**src/rtl/meta_ctrl_pkg.sv**
```systemverilog
// Shared sizing, FSM state type and the way-mask expansion helper for the
// metadata array controller.
package meta_ctrl_pkg;
  localparam int SETS       = 512;
  localparam int WAYS       = 4;
  localparam int DATA_W     = 2;
  localparam int SET_W      = $clog2(SETS);
  localparam int STARVE_MAX = 4;
  localparam int ROW_W      = WAYS * DATA_W;

  typedef enum logic [1:0] {
    WAIT = 2'd0,
    INIT = 2'd1,
    RUN  = 2'd2
  } state_e;

  // Widen a per-way enable into a per-bit enable across the whole row.
  function automatic logic [ROW_W-1:0] way_bits(input logic [WAYS-1:0] mask);
    logic [ROW_W-1:0] r;
    r = '0;
    for (int i = 0; i < WAYS; i++) begin
      r[i*DATA_W +: DATA_W] = {DATA_W{mask[i]}};
    end
    return r;
  endfunction
endpackage

```
**src/rtl/meta_array_ctrl_if.sv**
```systemverilog
// Request-side bus (read + two write ports) and the array-side port bundle.
interface meta_array_ctrl_if;
  import meta_ctrl_pkg::*;
  logic             rd_valid;
  logic             rd_ready;
  logic [SET_W-1:0] rd_set;
  logic             rd_resp_valid;
  logic [ROW_W-1:0] rd_resp_data;
  logic             w0_valid, w0_ready;
  logic [SET_W-1:0] w0_set;
  logic [WAYS-1:0]  w0_mask;
  logic [ROW_W-1:0] w0_data;
  logic             w1_valid, w1_ready;
  logic [SET_W-1:0] w1_set;
  logic [WAYS-1:0]  w1_mask;
  logic [ROW_W-1:0] w1_data;

  modport master (
    output rd_valid, rd_set, w0_valid, w0_set, w0_mask, w0_data,
           w1_valid, w1_set, w1_mask, w1_data,
    input  rd_ready, rd_resp_valid, rd_resp_data, w0_ready, w1_ready
  );
  modport slave (
    input  rd_valid, rd_set, w0_valid, w0_set, w0_mask, w0_data,
           w1_valid, w1_set, w1_mask, w1_data,
    output rd_ready, rd_resp_valid, rd_resp_data, w0_ready, w1_ready
  );
endinterface

interface meta_arr_if;
  import meta_ctrl_pkg::*;
  logic [SET_W-1:0] r_addr;
  logic [ROW_W-1:0] r_data;
  logic             w_en;
  logic [SET_W-1:0] w_addr;
  logic [ROW_W-1:0] w_data;
  logic [WAYS-1:0]  w_mask;

  modport master (output r_addr, w_en, w_addr, w_data, w_mask, input r_data);
  modport slave  (input r_addr, w_en, w_addr, w_data, w_mask, output r_data);
endinterface

```
**src/rtl/meta_wr_arb.sv**
```systemverilog
// Two-port write arbiter: w0 has priority, w1 wins once it has lost
// STARVE_MAX consecutive cycles while still requesting.
module meta_wr_arb #(
  parameter int STARVE_MAX = meta_ctrl_pkg::STARVE_MAX
) (
  input  logic clk,
  input  logic rst_n,
  input  logic en_i,
  input  logic w0_valid_i,
  input  logic w1_valid_i,
  output logic gnt0_o,
  output logic gnt1_o
);
  localparam int CNT_W = $clog2(STARVE_MAX + 1);

  logic [CNT_W-1:0] starve_q, starve_d;
  logic             starved;

  assign starved = (starve_q == CNT_W'(STARVE_MAX));
  assign gnt1_o  = en_i && w1_valid_i && (!w0_valid_i || starved);
  assign gnt0_o  = en_i && w0_valid_i && !gnt1_o;

  always_comb begin
    starve_d = starve_q;
    if (!w1_valid_i || gnt1_o) begin
      starve_d = '0;
    end else if (!starved) begin
      starve_d = starve_q + 1'b1;
    end
  end

  always_ff @(posedge clk or negedge rst_n) begin
    if (!rst_n) starve_q <= '0;
    else        starve_q <= starve_d;
  end
endmodule

```
**src/rtl/meta_array_ctrl.sv**
```systemverilog
// Metadata array controller: clears the array after reset/flush, then serves
// one read and one arbitrated write per cycle with same-set write bypass.
//   state | meaning
//   WAIT  | post-reset idle cycle, everything quiet
//   INIT  | zero one set per cycle, init_cnt 0..SETS-1
//   RUN   | requests accepted, init_done high
module meta_array_ctrl
  import meta_ctrl_pkg::*;
#(
  parameter int SETS       = meta_ctrl_pkg::SETS,
  parameter int WAYS       = meta_ctrl_pkg::WAYS,
  parameter int DATA_W     = meta_ctrl_pkg::DATA_W,
  parameter int STARVE_MAX = meta_ctrl_pkg::STARVE_MAX
) (
  input  logic              clk,
  input  logic              rst_n,
  input  logic              flush_req_i,
  output logic              init_done_o,
  meta_array_ctrl_if.slave  req,
  meta_arr_if.master        arr
);
  localparam int CNT_W = $clog2(SETS);
  localparam int ROW_B = WAYS * DATA_W;

  state_e           state_q, state_d;
  logic [CNT_W-1:0] init_cnt_q, init_cnt_d;
  logic             rsp_vld_q;
  logic [WAYS-1:0]  byp_mask_q, byp_mask_d;
  logic [ROW_B-1:0] byp_data_q, byp_data_d;
  logic             run, rd_acc, gnt0, gnt1;
  logic [ROW_B-1:0] byp_bits;

  assign run         = (state_q == RUN);
  assign init_done_o = run;
  assign rd_acc      = req.rd_valid && run;
  assign req.rd_ready = run;
  assign req.w0_ready = gnt0;
  assign req.w1_ready = gnt1;
  assign arr.r_addr  = req.rd_set;

  meta_wr_arb #(.STARVE_MAX(STARVE_MAX)) u_arb (
    .clk        (clk),
    .rst_n      (rst_n),
    .en_i       (run),
    .w0_valid_i (req.w0_valid),
    .w1_valid_i (req.w1_valid),
    .gnt0_o     (gnt0),
    .gnt1_o     (gnt1)
  );

  always_comb begin
    state_d    = state_q;
    init_cnt_d = init_cnt_q;
    arr.w_en   = 1'b0;
    arr.w_addr = '0;
    arr.w_data = '0;
    arr.w_mask = '0;
    case (state_q)
      WAIT: state_d = INIT;
      INIT: begin
        arr.w_en   = 1'b1;
        arr.w_addr = init_cnt_q;
        arr.w_mask = '1;
        if (init_cnt_q == CNT_W'(SETS - 1)) begin
          state_d    = RUN;
          init_cnt_d = '0;
        end else begin
          init_cnt_d = init_cnt_q + 1'b1;
        end
      end
      RUN: begin
        if (gnt1) begin
          arr.w_en   = 1'b1;
          arr.w_addr = req.w1_set;
          arr.w_data = req.w1_data;
          arr.w_mask = req.w1_mask;
        end else if (gnt0) begin
          arr.w_en   = 1'b1;
          arr.w_addr = req.w0_set;
          arr.w_data = req.w0_data;
          arr.w_mask = req.w0_mask;
        end
        if (flush_req_i) begin
          state_d    = INIT;
          init_cnt_d = '0;
        end
      end
      default: state_d = WAIT;
    endcase
  end

  // The array still returns the pre-write row next cycle, so a same-set write
  // is captured here and merged over it when the response comes back.
  always_comb begin
    byp_mask_d = '0;
    byp_data_d = arr.w_data;
    if (rd_acc && (gnt0 || gnt1) && (arr.w_addr == req.rd_set)) begin
      byp_mask_d = arr.w_mask;
    end
  end

  assign byp_bits = way_bits(byp_mask_q);
  assign req.rd_resp_valid = rsp_vld_q;
  assign req.rd_resp_data  = rsp_vld_q ? ((arr.r_data & ~byp_bits) | (byp_data_q & byp_bits))
                                       : '0;

  always_ff @(posedge clk or negedge rst_n) begin
    if (!rst_n) begin
      state_q    <= WAIT;
      init_cnt_q <= '0;
      rsp_vld_q  <= 1'b0;
      byp_mask_q <= '0;
      byp_data_q <= '0;
    end else begin
      state_q    <= state_d;
      init_cnt_q <= init_cnt_d;
      rsp_vld_q  <= rd_acc;
      byp_mask_q <= byp_mask_d;
      byp_data_q <= byp_data_d;
    end
  end
endmodule

```
**src/flat_wrapper.sv**
```systemverilog
// flat-port wrapper written by rule: the top's interface ports become plain ports
module meta_array_ctrl_flat import meta_ctrl_pkg::*;
#(
  parameter int SETS       = meta_ctrl_pkg::SETS,
  parameter int WAYS       = meta_ctrl_pkg::WAYS,
  parameter int DATA_W     = meta_ctrl_pkg::DATA_W,
  parameter int STARVE_MAX = meta_ctrl_pkg::STARVE_MAX
)
  (clk, rst_n, flush_req_i, init_done_o, req_rd_valid, req_rd_set, req_w0_valid, req_w0_set, req_w0_mask, req_w0_data, req_w1_valid, req_w1_set, req_w1_mask, req_w1_data, req_rd_ready, req_rd_resp_valid, req_rd_resp_data, req_w0_ready, req_w1_ready, arr_r_addr, arr_w_en, arr_w_addr, arr_w_data, arr_w_mask, arr_r_data);
  meta_array_ctrl_if req_i ();
  meta_arr_if arr_i ();
  input  logic clk;
  input  logic rst_n;
  input  logic flush_req_i;
  output logic init_done_o;
  input wire logic [$bits(req_i.rd_valid)-1:0] req_rd_valid;
  input wire logic [$bits(req_i.rd_set)-1:0] req_rd_set;
  input wire logic [$bits(req_i.w0_valid)-1:0] req_w0_valid;
  input wire logic [$bits(req_i.w0_set)-1:0] req_w0_set;
  input wire logic [$bits(req_i.w0_mask)-1:0] req_w0_mask;
  input wire logic [$bits(req_i.w0_data)-1:0] req_w0_data;
  input wire logic [$bits(req_i.w1_valid)-1:0] req_w1_valid;
  input wire logic [$bits(req_i.w1_set)-1:0] req_w1_set;
  input wire logic [$bits(req_i.w1_mask)-1:0] req_w1_mask;
  input wire logic [$bits(req_i.w1_data)-1:0] req_w1_data;
  output wire logic [$bits(req_i.rd_ready)-1:0] req_rd_ready;
  output wire logic [$bits(req_i.rd_resp_valid)-1:0] req_rd_resp_valid;
  output wire logic [$bits(req_i.rd_resp_data)-1:0] req_rd_resp_data;
  output wire logic [$bits(req_i.w0_ready)-1:0] req_w0_ready;
  output wire logic [$bits(req_i.w1_ready)-1:0] req_w1_ready;
  output wire logic [$bits(arr_i.r_addr)-1:0] arr_r_addr;
  output wire logic [$bits(arr_i.w_en)-1:0] arr_w_en;
  output wire logic [$bits(arr_i.w_addr)-1:0] arr_w_addr;
  output wire logic [$bits(arr_i.w_data)-1:0] arr_w_data;
  output wire logic [$bits(arr_i.w_mask)-1:0] arr_w_mask;
  input wire logic [$bits(arr_i.r_data)-1:0] arr_r_data;
  assign req_i.rd_valid = req_rd_valid;
  assign req_i.rd_set = req_rd_set;
  assign req_i.w0_valid = req_w0_valid;
  assign req_i.w0_set = req_w0_set;
  assign req_i.w0_mask = req_w0_mask;
  assign req_i.w0_data = req_w0_data;
  assign req_i.w1_valid = req_w1_valid;
  assign req_i.w1_set = req_w1_set;
  assign req_i.w1_mask = req_w1_mask;
  assign req_i.w1_data = req_w1_data;
  assign req_rd_ready = req_i.rd_ready;
  assign req_rd_resp_valid = req_i.rd_resp_valid;
  assign req_rd_resp_data = req_i.rd_resp_data;
  assign req_w0_ready = req_i.w0_ready;
  assign req_w1_ready = req_i.w1_ready;
  assign arr_r_addr = arr_i.r_addr;
  assign arr_w_en = arr_i.w_en;
  assign arr_w_addr = arr_i.w_addr;
  assign arr_w_data = arr_i.w_data;
  assign arr_w_mask = arr_i.w_mask;
  assign arr_i.r_data = arr_r_data;
  meta_array_ctrl #(.SETS(SETS), .WAYS(WAYS), .DATA_W(DATA_W), .STARVE_MAX(STARVE_MAX)) u_core (.clk(clk), .rst_n(rst_n), .flush_req_i(flush_req_i), .init_done_o(init_done_o), .req(req_i), .arr(arr_i));
endmodule
```
**config.mk**
```make
export PLATFORM = asap7
export DESIGN_NAME = meta_array_ctrl_flat
export DESIGN_NICKNAME = d
export VERILOG_FILES = /design/src/rtl/meta_ctrl_pkg.sv /design/src/rtl/meta_array_ctrl_if.sv /design/src/rtl/meta_wr_arb.sv /design/src/rtl/meta_array_ctrl.sv /design/src/flat_wrapper.sv
export SDC_FILE = /design/constraint.sdc
export NUM_CORES = 1
export LEC_CHECK = 0
export ABC_AREA = 1
export BUFFER_PORTS_ARGS = -buffer_cell BUFx2_ASAP7_75t_R
export CAP_MARGIN = 20
export CORE_MARGIN = 1
export CORE_UTILIZATION = 45
export CORNER = BC
export CTS_CLUSTER_SIZE = 16
export DETAILED_ROUTE_END_ITERATION = 12
export GPL_TIMING_DRIVEN = 0
export HOLD_SLACK_MARGIN = 15.0
export PLACE_DENSITY = 0.79
export SETUP_SLACK_MARGIN = 40.0
export SLEW_MARGIN = 10
export SYNTH_ARGS = -nofsm -noshare
export SYNTH_HDL_FRONTEND = slang
export SYNTH_SLANG_ARGS = --single-unit
export TNS_END_PERCENT = 100
```
**constraint.sdc**
```tcl
# times in ps, capacitances in fF
create_clock -name clk -period 210 [get_ports clk]
set_input_delay 31.5 -clock clk [delete_from_list [all_inputs] [get_ports clk]]
set_output_delay 31.5 -clock clk [all_outputs]
set_load 1 [all_outputs]
```
==> flow_metrics.env <==
export IMPL_fin_area_um2=52.4
export IMPL_post_synth_top_cells="INVx1_ASAP7_75t_R (53), NAND2x1_ASAP7_75t_R (31), DFFASRHQNx1_ASAP7_75t_R (27), OAI21x1_ASAP7_75t_R (15), BUFx2_ASAP7_75t_R (14)"
export IMPL_detailroute_via_count=3174
export IMPL_yosysSeqAreaShare_pct=32.1
export IMPL_timing_critical_path_fanout_max=6
export IMPL_synth_top_cell_by_area="DFFASRHQNx1_ASAP7_75t_R"
export IMPL_clk_transition_reported_paths_ps=33
export IMPL_leakage_nw=36.9
export IMPL_route_detailed_wl_per_inst_um=1.74
export IMPL_cts_inserted_buffers=3
export IMPL_final_hold_violation_count=0
export IMPL_clkSinkCount=27
export IMPL_gp_routability_congestion=0.522
export IMPL_share_of_post_route_cells_with_drive_strength_above_1_pct=56.1
export IMPL_synthToLayoutAreaGrowth_pct=64.4
export IMPL_cpMaxStageDelayCell="DFFASRHQNx1_ASAP7_75t_R"
export IMPL_max_cap_violations=0
export IMPL_pre_cts_setup_slack_ps=-55.1
export IMPL_syn_area_um2=31.9
export IMPL_syn_avg_cell_area_um2=0.126
export IMPL_finalWorstPathRequiredPeriod_ps=247
export IMPL_grt_remaining_overflow=0
export IMPL_final_min_period_over_clock_period_pct=118
export IMPL_post_synth_xor_area_fraction_pct=1.60
export IMPL_violated_checks="setup timing"
export IMPL_die_height_um=10.4
export IMPL_rows=30
export IMPL_syn_instance_count=254
export IMPL_final_net_count=535
export IMPL_synth_comb_area_leader="simple AND/OR/NAND/NOR gates"
export IMPL_maxClockFrequency_mhz=4040
export IMPL_h_tree_depth=1
export IMPL_clkLatencyLatePin_ps=38
export IMPL_dp_final_hpwl_um=659
export IMPL_clock_root_buffer="BUFx2_ASAP7_75t_R"
export IMPL_synth_warning_count=1
export IMPL_num_antenna_cells=0
export IMPL_synth_compound_gate_area_share_pct=24.1
export IMPL_post_synth_fa_ha_maj_area_fraction_pct=0
export IMPL_cp_cell_sequence="BUFx3, INVx4, NOR2x2, NAND2x2, AOI21x1, BUFx6f, BUFx6f, AO221x1, BUFx3"
export IMPL_endpoint_kind="output pin"
export IMPL_grt_pass1_vias=3024
export IMPL_vias_per_cell=6.00
export IMPL_timing_clock_skew_ps=2.98
export IMPL_core_area_um2=67.8
export IMPL_ranking_of_synthesized_cells_by_area="DFFASRHQNx1_ASAP7_75t_R (32%), NAND2x1_ASAP7_75t_R (8.5%), INVx1_ASAP7_75t_R (7.3%)"
export IMPL_ys_dominant_reg_cell="DFFASRHQNx1_ASAP7_75t_R"
export IMPL_die_width_um=10.4
export IMPL_placed_cells_incl_taps=448
export IMPL_holdCritPathClass="input pin to async pin"
export IMPL_grt_setup_unrepaired="true"
export IMPL_drt_iter0_markers=37
export IMPL_yosys_area_top_type_share_pct=32.1
export IMPL_critical_path_startpoint_category="flop"
export IMPL_yosysMostFrequentCell="INVx1_ASAP7_75t_R"
export IMPL_grt_use_total_pct=10.0
export IMPL_critical_path_data_required_time_ps=179
export IMPL_ys_ff_latch=27
export IMPL_ant_nets=0
export IMPL_grt_max_degree=16
export IMPL_detail_route_first_pass_iterations=3
export IMPL_ys_async_sr_fraction_pct=100
export IMPL_final_cells=529
export IMPL_portBuffers=108
export IMPL_maxSlewViolCount=0
export IMPL_pin_count=109
export IMPL_floorplan_die_area_um2=109
export IMPL_worstPathArrival_ps=216
export IMPL_routed_wirelength_um=921
export IMPL_p_per_area_nw_per_um2=11300
export IMPL_final_setup_worst_slack_ps=-37.5
export IMPL_initial_core_util_pct=47.0
export IMPL_setup_worst_path_class="flop to output pin"
export IMPL_whs_ps=16.0
export IMPL_grt_first_pass_wirelength_um=1430
export IMPL_outcome="finished with violations"
export IMPL_clock_path_buffers=2
export IMPL_max_slew_margin_pct=84.0
export IMPL_cts_tree="done"
export IMPL_placement_cell_area_um2=43.0
export IMPL_synth_simple_gate_area_share_pct=30.3
export IMPL_residual_drc=0
export IMPL_worst_path_largest_cell_delay_ps=49
export IMPL_netlist_cell_type_count=30
export IMPL_timing_worst_slew_pin_value_ps=51.1
export IMPL_max_vdd_ir_drop_mv=5.55
export IMPL_report_final_setup_viol=28
layer usage:
metal	GRT usage, %	vias to the layer above	wire length (um)
M7	0	-	0
M1	-	1226	-
M6	0	0	0
M3	22.2	244	473
M4	2.44	58	109
M2	20.3	1646	288
M5	3.54	0	49
what timing repair did:
| item | CTS | global route |
|---|---|---|
| setup buffers | 54 | 13 |
| pin swaps | 35 | 20 |
| hold buffers | 7 | 1 |
| cloned | 2 | 0 |
| setup endpoints to repair | 59 | 59 |
| gates resized for setup | 67 | 16 |
| endpoints found under the hold margin | 30 | 1 |
final timing paths:
| kind | startpoint | end | slack [ps] | cells past startpoint |
|---|---|---|---|---|
| min in group clk | req_w0_data[3] | u_core.byp_data_q[3] | 16 | 3 |
| max reg2reg | u_core.state_q[1] | u_core.byp_mask_q[2] | -28 | 14 |
| min reg2reg | u_core.u_arb.starve_q[0] | u_core.u_arb.starve_q[1] | 54 | 2 |
| max | u_core.state_q[0] | arr_w_mask[1] | -37 | 9 |
| max in group asynchronous | rst_n | u_core.init_cnt_q[4] | 146 | 4 |
| min | rst_n | u_core.byp_mask_q[2] | 16 | 3 |
through the flow:
stage	total power (W)	setup TNS (ps)	utilization, %
4_1_cts	0.000584	-774	74.7
5_1_grt	0.000612	-1051	77.3
6_report	0.000592	-868	77.3
3_3_place_gp	0.000457	-1020	63.4
2_1_floorplan	0.000384	-291	-
3_5_place_dp	0.000460	-1096	63.4
flip-flops by register name, indices dropped and copies added, names as in the netlist:
| name | count |
|---|---|
| u_core.byp_data_q | 8 |
| u_core.byp_mask_q | 4 |
| u_core.init_cnt_q | 9 |
| u_core.req.rd_resp_valid | 1 |
| u_core.state_q | 2 |
| u_core.u_arb.starve_q | 3 |
cell type report:
cell class                      instances  area [um2]
Buffer                                 16        1.55
Sequential cell                        27        10.2
Inverter                               55        2.67
Timing Repair Buffer                  185        15.9
Multi-Input combinational cell        155        18.8
Tap cell                               60        1.75
Clock buffer                            4       0.292
Tie cell                               27        1.18
Fill cell                             287        15.4
report_power, final:
part	internal, W	switching [W]
Combinational	0.000161	0.000176
Sequential	0.000159	0.0000111
Clock	0.0000257	0.0000597
Total	0.000345	0.000247
layout by cell type, fill, tap and decap left out, types with 3 or more instances in the layout:
cell and instances:
NOR3x1_ASAP7_75t_R 5, AND3x1_ASAP7_75t_R 11, NAND2x1_ASAP7_75t_R 23, AO221x1_ASAP7_75t_R 4, INVx1_ASAP7_75t_R 44, AO32x1_ASAP7_75t_R 11
OAI21x1_ASAP7_75t_R 15, OA21x2_ASAP7_75t_R 3, NOR2x1_ASAP7_75t_R 7, AOI211x1_ASAP7_75t_R 4, OA211x2_ASAP7_75t_R 10, INVx2_ASAP7_75t_R 8
TIEHIx1_ASAP7_75t_R 27, AO21x1_ASAP7_75t_R 8, NAND3x1_ASAP7_75t_R 7, BUFx6f_ASAP7_75t_R 21, BUFx2_ASAP7_75t_R 99, NOR2x2_ASAP7_75t_R 7
DFFASRHQNx1_ASAP7_75t_R 27, NAND2x2_ASAP7_75t_R 18, BUFx3_ASAP7_75t_R 83, AOI21x1_ASAP7_75t_R 9
logic make-up (layout without fill, tap and decap cells):
logic type             after synthesis  after routing
AO/OA/AOI/OAI                       65             65
XOR/XNOR                             3              3
buffers and inverters               71            260
flip-flops                          27             27
other                                1             27
AND/OR/NAND/NOR                     87             87
worst max-delay path: cells and delay by family, from the launching register on:
| kind | cells | cell delay [ps] |
|---|---|---|
| compound gates | 2 | 34 |
| flops | 1 | 49 |
| simple gates | 2 | 19 |
| buf+inv | 5 | 72 |
Power figures use the tool's default switching activity.
